[config.mk]
export PLATFORM = asap7
export DESIGN_NAME = trace_mem
export DESIGN_NICKNAME = d
export VERILOG_FILES = /design/src/rtl/display_trace_checker_trace_mem.sv
export SDC_FILE = /design/constraint.sdc
export NUM_CORES = 1
export LEC_CHECK = 0
export ABC_AREA = 1
export BUFFER_PORTS_ARGS = -buffer_cell BUFx2_ASAP7_75t_R
export CAP_MARGIN = 15
export CORE_MARGIN = 1
export CORE_UTILIZATION = 50
export CORNER = TC
export CTS_BUF_LIST = BUFx16f_ASAP7_75t_R
export DETAILED_ROUTE_END_ITERATION = 16
export GPL_ROUTABILITY_DRIVEN = 0
export PLACE_DENSITY = 0.69
export SLEW_MARGIN = 10
export SYNTH_ARGS = -nofsm -noshare
export SYNTH_HDL_FRONTEND = slang
export SYNTH_SLANG_ARGS = --single-unit
export TNS_END_PERCENT = 50
[constraint.sdc]
# times in ps, capacitances in fF
create_clock -name clk -period 210 [get_ports clk]
set_clock_uncertainty 5 [all_clocks]
set_input_delay 0 -clock clk [delete_from_list [all_inputs] [get_ports clk]]
set_output_delay 0 -clock clk [all_outputs]
set_load 3 [all_outputs]
[src/rtl/display_trace_checker_trace_mem.sv]
// DEPTH x DATA_W register array with one synchronous write port and one
// registered read port; a read of the index being written returns old data.
module trace_mem #(
  parameter int DATA_W = 8,
  parameter int DEPTH  = 16,
  parameter int AW     = $clog2(DEPTH)
) (
  input  logic              clk,
  input  logic              clr,
  input  logic              we,
  input  logic [AW-1:0]     waddr,
  input  logic [DATA_W-1:0] wdata,
  input  logic [AW-1:0]     raddr,
  output logic [DATA_W-1:0] rdata
);

  logic [DATA_W-1:0] mem_q [DEPTH];
  logic [DATA_W-1:0] rdata_q;

  always_ff @(posedge clk) begin
    if (we) begin
      mem_q[waddr] <= wdata;
    end
  end

  always_ff @(posedge clk) begin
    if (clr) begin
      rdata_q <= '0;
    end else begin
      rdata_q <= mem_q[raddr];
    end
  end

  assign rdata = rdata_q;

endmodule

# ---- Word-level counts from Yosys, hierarchy flattened
# Memory sizes are Yosys's and may differ from the RTL's. A register that Yosys moved wholly into a read port is not among the register bits.
# Index checks and enable logic that the tools add are counted.
dict set report word_totals {
  register_bits 0
  ram_bits 128
  inputBits 19
  output_inout_bits 8
  wordCells 3
  n_memories 1
}
# name words width read_ports rd_ports_with_merged_regs wr line
set mem_list {}
lappend mem_list {mem_q 16 8 1 1 1 17} ;# logic [DATA_W-1:0] mem_q [DEPTH];
dict set report op_classes {
  n_mux 2
}
# cell count
set ops {}
lappend ops {{two-way mux 1 bit} 2}

# ---- Longest topological paths before layout
# Gate-level depths: netlist (run 1).
dict set report logic_depth {
  word_depth 2
  mapped_depth 8
  depth_no_buf 6
}

# ---- Worst setup path after synthesis (run 1)
# Ideal clock, no wire load.
dict set report synth_timing {
  path_kind {input -> register}
  from {in waddr[1]}
  to {mem mem_q[12][5]}
  setup_ps 21.2
  arrival_time_ps 129.1
  required_ps 183.8
  path_slack_ps 54.6
  path_stages 7
  n_path_buf 2
  path_cell_list {INVx1 -> AND3x2 -> AND3x1 -> BUFx6f -> BUFx12f -> NAND2x1 -> OAI21x1}
}
# item line
set synth_lines {}
lappend synth_lines {{start, declared} 11} ;# input logic [AW-1:0] waddr,
lappend synth_lines {{end, declared} 17}
# Straight into the memory's write port.

==> impl_metrics.csv, run 1 <==
group,metric,value,unit
clocking,insertion_delay,65,ps
floorplanning,die-area,265,sq um
final_layout,fin_nets,759,
sta,hold_viol,0,
sta,slew_viol_final,0,
drt,wl_m3,982,um
worst_setup_path,crit_buf_inv,1,
clocking,cts_setup_buffers,0,
final_layout,ff_latch_area,39.7,sq um
flow_run,drv_cap,0,
worst_setup_path,crit_family,"compound AO/OA/AOI/OAI gates",
sta,grt_setup_unrepaired,"false",
global_route,grt_use_total,9.28,%
sta,clock.fmax,5410,MHz
sta,fin_crit,185,ps
worst_setup_path,cpPeakStageDelay,59,ps
drt,drt_iter0_drc,78,
drt,wl,1910,um
synth,async_flop_share,0,%
synth,syn_area,102,sq um
pwr,leakage,90.3,nW
clocking,path_clk_slew,13,ps
final_layout,antennaDiodeCount,0,
floorplanning,num_io_pins,27,
final_layout,drive_gt1_share,17.4,%
floorplanning,start_util,51.1,%
drt,drc_errors,0,
drt,postRouteAntennaNets,0,
synth,postSynthCellCount,729,
floorplanning,rows,52,
clocking,cts_buffer_depth,2,
worst_setup_path,cp_data_arrival_time,229,ps
worst_setup_path,r2r_end,"rdata[1]",
clocking,cts_sinks,136,
clocking,cts_tree,"built",
sta,worst_slack,25.3,ps
worst_hold_path,worstHoldPathCells,4,
pwr,ir_drop,9.75,mV
worst_setup_path,cp_common_cell,"AOI21x1",
synth,synth_cell_types,22,
synth,yosys_most_used_dff,"DFFHQNx1",
synth,yosysTopAreaCellShare,38.9,%
drt,vias,6159,
drt,routed-wl-m4,154,um
synth,avgSynthCellArea,0.140,sq um
placement,dp_hpwl,1300,um
worst_hold_path,hp-class,"input pin to flip-flop",
final_layout,syn2layout_area_growth,6.99,%
sta,relSlewSlack,52.2,%
sta,worst_pin_slew,153,ps
placement,io_buffers,26,
sta,fin_crit_sh,88.0,%
worst_setup_path,worst_r2r_path_depth,6,
synth,ys_seq_elements,136,
placement,dpl-instance-area,99.1,sq um
worst_setup_path,reg2reg_from,"mem_q[12][1]",
run_status,status,"completed",
worst_setup_path,crit_required,254,ps
clocking,clock-root-buffer,"BUFx16f",
global_route,grt_max_degree,56,
floorplanning,coreArea,199,sq um
sta,tns,0,ps
drt,wl_m2,738,um
worst_setup_path,path_cells,"NAND2x1 -> AOI21x1 -> AOI21x1 -> OAI21x1 -> AOI21x1 -> BUFx2",
worst_setup_path,slowest_stage,"DFFHQNx1",
worst_hold_path,min_from,"wdata[5]",
global_route,grt_pass1_vias,5827,
synth,yosysTopAreaCell,"DFFHQNx1",
worst_setup_path,cp-start-kind,"flip-flop",
worst_hold_path,min_to,"mem_q[14][5]",
clocking,cts_made_buffers,17,
pwr,power_density,24800,nW/um^2
drt,wire_per_inst,2.22,um
global_route,grt_first_pass_wirelength,3060,um
clocking,h-tree-depth,4,
drt,firstDrtPassIters,3,
worst_setup_path,crit_type,"flip-flop to flip-flop",
drt,vias_per_cell,7.19,
floorplanning,die_w,16.3,um
final_layout,multi_input_comb_area,50.0,sq um
synth,synthesis.nets,748,
synth,yosysWarningCount,1,
final_layout,nFillCells,999,
global_route,overflow,0,
sta,finalSetupViolations,0,
synth,yosys-top-cells-area,"DFFHQNx1, OAI21x1, NAND2x1, AOI21x1, BUFx12f",
final_layout,fin_area,109,sq um
floorplanning,die_y,16.3,um
placement,post-place-ws,11.2,ps
final_layout,final_core_util,54.7,%
synth,yosysSeqAreaShare,38.9,%
worst_setup_path,r2r_slack,25,ps
worst_setup_path,end_kind,"flip-flop",
worst_setup_path,crit_fanout,2,
==> how the worst max path moves through the flow <==
stage | to | cells past startpoint | slack [ps] | start
after floorplan | mem_q[12][5] | 7 | 55 | waddr[1]
after global placement | rdata[5] | 7 | 8 | raddr[0]
after detailed placement | rdata[6] | 7 | 11 | raddr[0]
after CTS | rdata[1] | 6 | 27 | mem_q[12][1]
after global routing | rdata[1] | 6 | 19 | mem_q[12][1]
final | rdata[1] | 6 | 25 | mem_q[12][1]
==> sequential cells by signal, summed over array words and instances, names as in the netlist <==
signal	count
mem_q	128
rdata	8
==> area by class of cell <==
cell class,instances,area share [%]
inverter,24,1.12
sequential,136,36.4
clock inverter,14,2.77
timing repair buffer,67,5.74
multi-input combinational,494,45.9
tap,104,2.78
clock buffer,18,5.30
==> kinds of logic (layout without fill, tap and decap cells) <==
| group | after synthesis | count (layout) | share of synthesized area, % |
|---|---|---|---|
| AO/OA/AOI/OAI | 278 | 278 | 30.4 |
| AND/OR/NAND/NOR | 216 | 216 | 18.7 |
| flip-flops | 136 | 136 | 38.9 |
| buffers and inverters | 99 | 123 | 12.0 |
==> what timing repair did <==
item | in CTS | in global routing
hold buffers | 15 | 0
hold endpoints to repair | 96 | 0
gates resized for setup | 0 | 0
==> cells in the final DEF, fill, tap and decap left out, types with 3 or more instances in the layout <==
master	netlist	layout
AND2x2	15	15
AND3x1	16	16
AND3x2	3	3
AO21x1	46	46
AO21x2	8	8
AOI21x1	88	88
BUFx16f	0	18
BUFx2	16	41
BUFx3	11	10
BUFx6f	26	15
CKINVDCx5p33	0	4
CKINVDCx6p67	0	3
DFFHQNx1	136	136
INVx1	19	19
INVx3	2	4
INVx5	1	4
NAND2x1	131	131
NOR2x1	50	50
OAI21x1	136	136
==> power by group <==
group          switching [mW]  internal (mW)  total, mW
combinational           0.221          0.205      0.425
sequential              0.156           1.07       1.23
clock                   0.419          0.630       1.05
total                   0.796           1.91       2.70
==> per-layer routing <==
layer | vias up | GRT usage, % | share of wire [%]
M7 | - | 0 | 0
M6 | 0 | 0 | 0
M5 | 0 | 1.93 | 1.6
M4 | 31 | 2.65 | 8.1
M3 | 284 | 19.3 | 52
M2 | 3425 | 21.0 | 39
M1 | 2419 | - | -
==> worst register-to-register path: cells and delay by family (launching register included) <==
family	cells	stage delay [ps]
and+or+nand+nor	1	21
AOI/OAI and AO/OA	4	64
buffers and inverters	1	21
DFF	1	59
==> cells in the mapped netlist, types with 2 or more instances <==
library cell and count:
NOR2x1 50, AOI21x1 88, INVx3 2, AO21x2 8, BUFx6f 26, AND2x2 15, DFFHQNx1 136, BUFx5 2
BUFx3 11, BUFx12f 17, INVx1 19, AND3x2 3, AO21x1 46, BUFx4f 3, BUFx2 16, OAI21x1 136
NAND2x1 131, AND3x1 16
==> metrics by stage <==
| step | total power [mW] | instances | hold slack (ps) |
|---|---|---|---|
| floorplan | 1.63 | 729 | 21.1 |
| global placement | 1.66 | 810 | 29.5 |
| detailed placement | 1.67 | 810 | 29.4 |
| CTS | 2.71 | 857 | 8.83 |
| global route | 2.77 | 857 | 9.38 |
| finish | 2.70 | 857 | 9.19 |
No activity file was read; power rests on OpenSTA's default activity.
==> run 2, diff against run 1 <==
--- a/config.mk
+++ b/config.mk
@@ -8,6 +8,7 @@
 export ABC_AREA = 1
 export BUFFER_PORTS_ARGS = -buffer_cell BUFx2_ASAP7_75t_R
 export CAP_MARGIN = 15
+export CORE_ASPECT_RATIO = 0.8
 export CORE_MARGIN = 1
 export CORE_UTILIZATION = 50
 export CORNER = TC
==> impl_metrics.csv, run 2 (synthesized netlist as in run 1, its figures left out) <==
group,metric,value,unit
placement,post-place-ws,12.5,ps
worst_setup_path,crit_family,"compound AO/OA/AOI/OAI gates",
final_layout,largest_register_ffs,128,
worst_hold_path,hp-class,"input pin to flip-flop",
global_route,grt_use_total,9.36,%
final_layout,multi_input_comb_area,50.0,sq um
placement,dp_hpwl,1290,um
clocking,cts_sinks,136,
drt,wire_per_inst,2.28,um
clocking,cts_buffer_depth,2,
worst_setup_path,path_cells,"NOR2x1 -> OAI21x1 -> AOI21x1 -> OAI21x1 -> AOI21x1 -> BUFx2",
pwr,power,2.74,mW
floorplanning,die_w,18.0,um
final_layout,nFillCells,954,
final_layout,drive_gt1_share,17.2,%
run_status,status,"completed",
sta,finalSetupViolations,0,
worst_setup_path,path_depth,6,
worst_setup_path,slowest_stage,"DFFHQNx1",
worst_hold_path,worstHoldPathCells,3,
sta,worst_slack,29.9,ps
worst_setup_path,cp-start-kind,"flip-flop",
worst_setup_path,crit_fanout,2,
final_layout,final_cell_mix,"OAI21x1, DFFHQNx1, NAND2x1",
final_layout,fin_nets,758,
clocking,h-tree-depth,4,
worst_setup_path,cp_data_arrival_time,223,ps
flow_run,drv_cap,0,
worst_setup_path,crit_type,"flip-flop to flip-flop",
floorplanning,num_io_pins,27,
final_layout,final_core_util,54.4,%
worst_setup_path,cpPeakStageDelay,58,ps
placement,dp.cells,799,
drt,routed-wl-m4,182,um
worst_setup_path,worst_r2r_path_depth,6,
clocking,clock-root-buffer,"BUFx16f",
global_route,busiest_layer,"M2",
drt,drt_iter0_drc,122,
final_layout,syn2layout_area_growth,5.71,%
sta,hold_viol,0,
drt,firstDrtPassIters,3,
global_route,use_m4,2.65,%
clocking,cts_made_buffers,17,
floorplanning,die_y,14.8,um
worst_setup_path,crit_required,253,ps
drt,wl_m2,801,um
clocking,cts_tree,"built",
floorplanning,rows,46,
drt,wl_m3,904,um
global_route,grt_pass1_vias,5841,
sta,relSlewSlack,64.0,%
drt,drc_errors,0,
clocking,insertion_delay,63,ps
final_layout,top_register,"mem_q",
global_route,grtUsagem2,23.1,%
global_route,grt_util_m3,17.5,%
sta,fin_crit_sh,85.8,%
final_layout,stdcell_count,844,
global_route,grt_first_pass_wirelength,3060,um
drt,vias_per_cell,7.43,
placement,io_buffers,26,
sta,worst_pin_slew,115,ps
pwr,power_density,25500,nW/um^2
sta,tns,0,ps
global_route,overflow,0,
global_route,grt_max_degree,43,
clocking,path_clk_slew,14,ps
drt,postRouteAntennaNets,0,
floorplanning,die-area,265,sq um
sta,fin_crit,180,ps
drt,vias,6269,
floorplanning,coreArea,198,sq um
final_layout,antennaDiodeCount,0,
drt,wl,1920,um
pwr,leakage,91.2,nW
sta,slew_viol_final,0,
worst_setup_path,end_kind,"flip-flop",
pwr,ir_drop,9.92,mV
final_layout,ff_latch_area,39.7,sq um
worst_setup_path,crit_buf_inv,1,
sta,clock.fmax,5550,MHz
worst_setup_path,r2r_slack,30,ps
sta,grt_setup_unrepaired,"false",
floorplanning,start_util,51.5,%
## run 2: cell type report
class	count	area share, %
clock inverter	11	0.867
sequential	136	36.8
timing repair buffer	66	5.97
tap	92	2.49
clock buffer	21	6.26
multi-input combinational	494	46.5
inverter	24	1.14
## run 2: power breakdown
part | leakage, nW | switching, mW | internal (mW)
sequential | 31.3 | 0.156 | 1.07
clock | 11.8 | 0.381 | 0.705
combinational | 48.2 | 0.220 | 0.206
## run 2: worst register-to-register path: stages (launching register included)
cell	delay, ps
DFFHQNx1	58
NOR2x1	18
OAI21x1	15
AOI21x1	18
OAI21x1	18
AOI21x1	13
BUFx2	21
## run 2: routing by layer
metal / vias up / share of wire [%]
M1: 2417 / -
M2: 3533 / 42
M3: 290 / 47
M4: 29 / 9.5
M5: 0 / 1.7
M6: 0 / 0
M7: - / 0
## run 2: timing repair
action,CTS,global route
hold buffers,13,0
gates resized for setup,0,0
hold endpoints to repair,122,0
setup buffers,0,0
## run 2: path summary, 6_finish.rpt
kind	end	from
min	mem_q[11][4]	wdata[4]
min reg2reg	mem_q[0][5]	mem_q[0][5]
max reg2reg	rdata[1]	mem_q[14][1]
max	rdata[1]	mem_q[14][1]
## run 2: per-stage QoR
| stage | cell area [sq um] | hold slack, ps |
|---|---|---|
| 2_1_floorplan | 102 | 21.1 |
| 3_3_place_gp | 99.1 | 31.4 |
| 3_5_place_dp | 99.1 | 30.8 |
| 4_1_cts | 108 | 4.76 |
| 5_1_grt | 108 | 2.36 |
| 6_report | 108 | 2.37 |
==> run 3, diff against run 2 <==
--- a/config.mk
+++ b/config.mk
@@ -10,12 +10,13 @@
 export CAP_MARGIN = 15
 export CORE_ASPECT_RATIO = 0.8
 export CORE_MARGIN = 1
-export CORE_UTILIZATION = 50
+export CORE_UTILIZATION = 55
 export CORNER = TC
 export CTS_BUF_LIST = BUFx16f_ASAP7_75t_R
 export DETAILED_ROUTE_END_ITERATION = 16
 export GPL_ROUTABILITY_DRIVEN = 0
-export PLACE_DENSITY = 0.69
+export PLACE_DENSITY = 0.74
+export SETUP_SLACK_MARGIN = 50.0
 export SLEW_MARGIN = 10
 export SYNTH_ARGS = -nofsm -noshare
 export SYNTH_HDL_FRONTEND = slang
==> impl_metrics.csv, run 3 (synthesized netlist as in run 1, its figures left out) <==
group,metric,value,unit
floorplanning,die-area,244,sq um
global_route,grt_util_m3,18.5,%
final_layout,top_register,"mem_q",
pwr,power_density,25600,nW/um^2
drt,postRouteAntennaNets,0,
pwr,leakage,95.8,nW
global_route,grt_first_pass_wirelength,3040,um
sta,worst_pin_slew,148,ps
worst_setup_path,r2r_slack,41,ps
flow_run,drv_cap,0,
sta,fin_crit,169,ps
final_layout,stdcell_count,876,
clocking,path_clk_slew,12,ps
worst_setup_path,crit_start,"mem_q[4][6]",
floorplanning,coreArea,180,sq um
final_layout,antennaDiodeCount,0,
worst_setup_path,reg2reg_from,"mem_q[4][6]",
clocking,cts_buffer_depth,2,
global_route,grtUsagem2,24.7,%
clocking,cts_made_buffers,17,
drt,firstDrtPassIters,4,
final_layout,largest_register_ffs,128,
sta,clock.fmax,5930,MHz
worst_setup_path,crit_fanout,2,
worst_setup_path,r2r_end,"rdata[6]",
sta,slew_viol_final,0,
worst_setup_path,worst_r2r_path_depth,5,
clocking,h-tree-depth,4,
worst_setup_path,endpoint,"rdata[6]",
floorplanning,rows,44,
drt,drt_iter0_drc,79,
sta,relSlewSlack,53.7,%
global_route,grt_use_total,10.0,%
sta,finalSetupViolations,0,
worst_setup_path,cp-start-kind,"flip-flop",
sta,grt_setup_unrepaired,"true",
final_layout,nFillCells,866,
placement,dp_hpwl,1280,um
clocking,insertion_delay,60,ps
clocking,cts_sinks,136,
global_route,busiest_layer,"M2",
final_layout,drive_gt1_share,21.1,%
drt,wl,1920,um
worst_hold_path,hp-class,"input pin to flip-flop",
drt,vias,6322,
sta,tns,0,ps
final_layout,syn2layout_area_growth,9.12,%
final_layout,fin_nets,794,
run_status,status,"completed",
placement,io_buffers,26,
global_route,grt_pass1_vias,5830,
sta,fin_crit_sh,80.2,%
drt,drc_errors,0,
global_route,overflow,0,
placement,dp.cells,799,
clocking,cts_tree,"built",
global_route,use_m4,3.34,%
floorplanning,num_io_pins,27,
floorplanning,die_y,14.2,um
worst_hold_path,min_from,"raddr[2]",
floorplanning,start_util,56.5,%
global_route,grt_max_degree,61,
final_layout,final_cell_mix,"OAI21x1, DFFHQNx1, NAND2x1",
sta,hold_viol,0,
drt,vias_per_cell,7.22,
worst_setup_path,crit_required,247,ps
clocking,clock-root-buffer,"BUFx16f",
worst_setup_path,end_kind,"flip-flop",
pwr,ir_drop,10.0,mV
worst_setup_path,cp_data_arrival_time,205,ps
floorplanning,die_w,17.2,um
drt,wire_per_inst,2.19,um
worst_setup_path,crit_type,"flip-flop to flip-flop",
==> run 3: metal layers <==
metal  vias to the layer above  wire [um]
M1                        2489          -
M2                        3484        807
M3                         322        870
M4                          27        206
M5                           0         32
M6                           0          0
M7                           -          0
==> run 3: what timing repair did <==
action,in CTS,in global routing
pin swaps,6,17
setup endpoints to repair,10,12
endpoints found under the hold margin,101,0
setup buffers,14,19
resized for setup,0,1
hold buffers,12,0
==> run 3: stage by stage <==
stage / cell area [sq um] / utilization, % / setup slack [ps] / hold WS, ps / power [mW]
2_1_floorplan: 102 / - / 54.6 / 21.1 / 1.63
4_1_cts: 109 / 60.7 / 46.0 / 5.76 / 2.81
5_1_grt: 111 / 61.7 / 39.6 / 9.06 / 2.92
3_3_place_gp: 99.5 / 55.2 / 11.7 / 28.9 / 1.67
3_5_place_dp: 99.5 / 55.2 / 10.5 / 29.3 / 1.68
6_report: 111 / 61.7 / 41.5 / 7.83 / 2.85
==> run 3: worst min path at each step <==
stage	endpoint	slack [ps]	depth (start not counted)
floorplan	rdata[3]	21	2
global placement	rdata[6]	29	2
detailed placement	rdata[5]	29	2
CTS	rdata[7]	6	5
global route	rdata[7]	9	5
finish	rdata[7]	8	5
==> run 3: layout make-up <==
| cell class | count | area (sq um) | share of cell area (%) |
|---|---|---|---|
| tap | 88 | 2.57 | 2.31 |
| multi-input combinational | 494 | 50.0 | 45.0 |
| inverter | 24 | 1.22 | 1.10 |
| clock inverter | 10 | 0.846 | 0.761 |
| clock buffer | 22 | 7.06 | 6.35 |
| timing repair buffer | 102 | 9.78 | 8.80 |
| sequential | 136 | 39.7 | 35.7 |
==> run 3: power breakdown <==
group	internal [mW]	switching, mW
clock network	0.735	0.382
registers	1.07	0.151
logic	0.260	0.243
==> run 3: critical path, cell delays in order (launching register included) <==
cell and delay (ps):
DFFHQNx1 55, NAND2x1 18, AOI21x1 13, AOI21x1 24
OAI21x1 20, AOI21x1 13
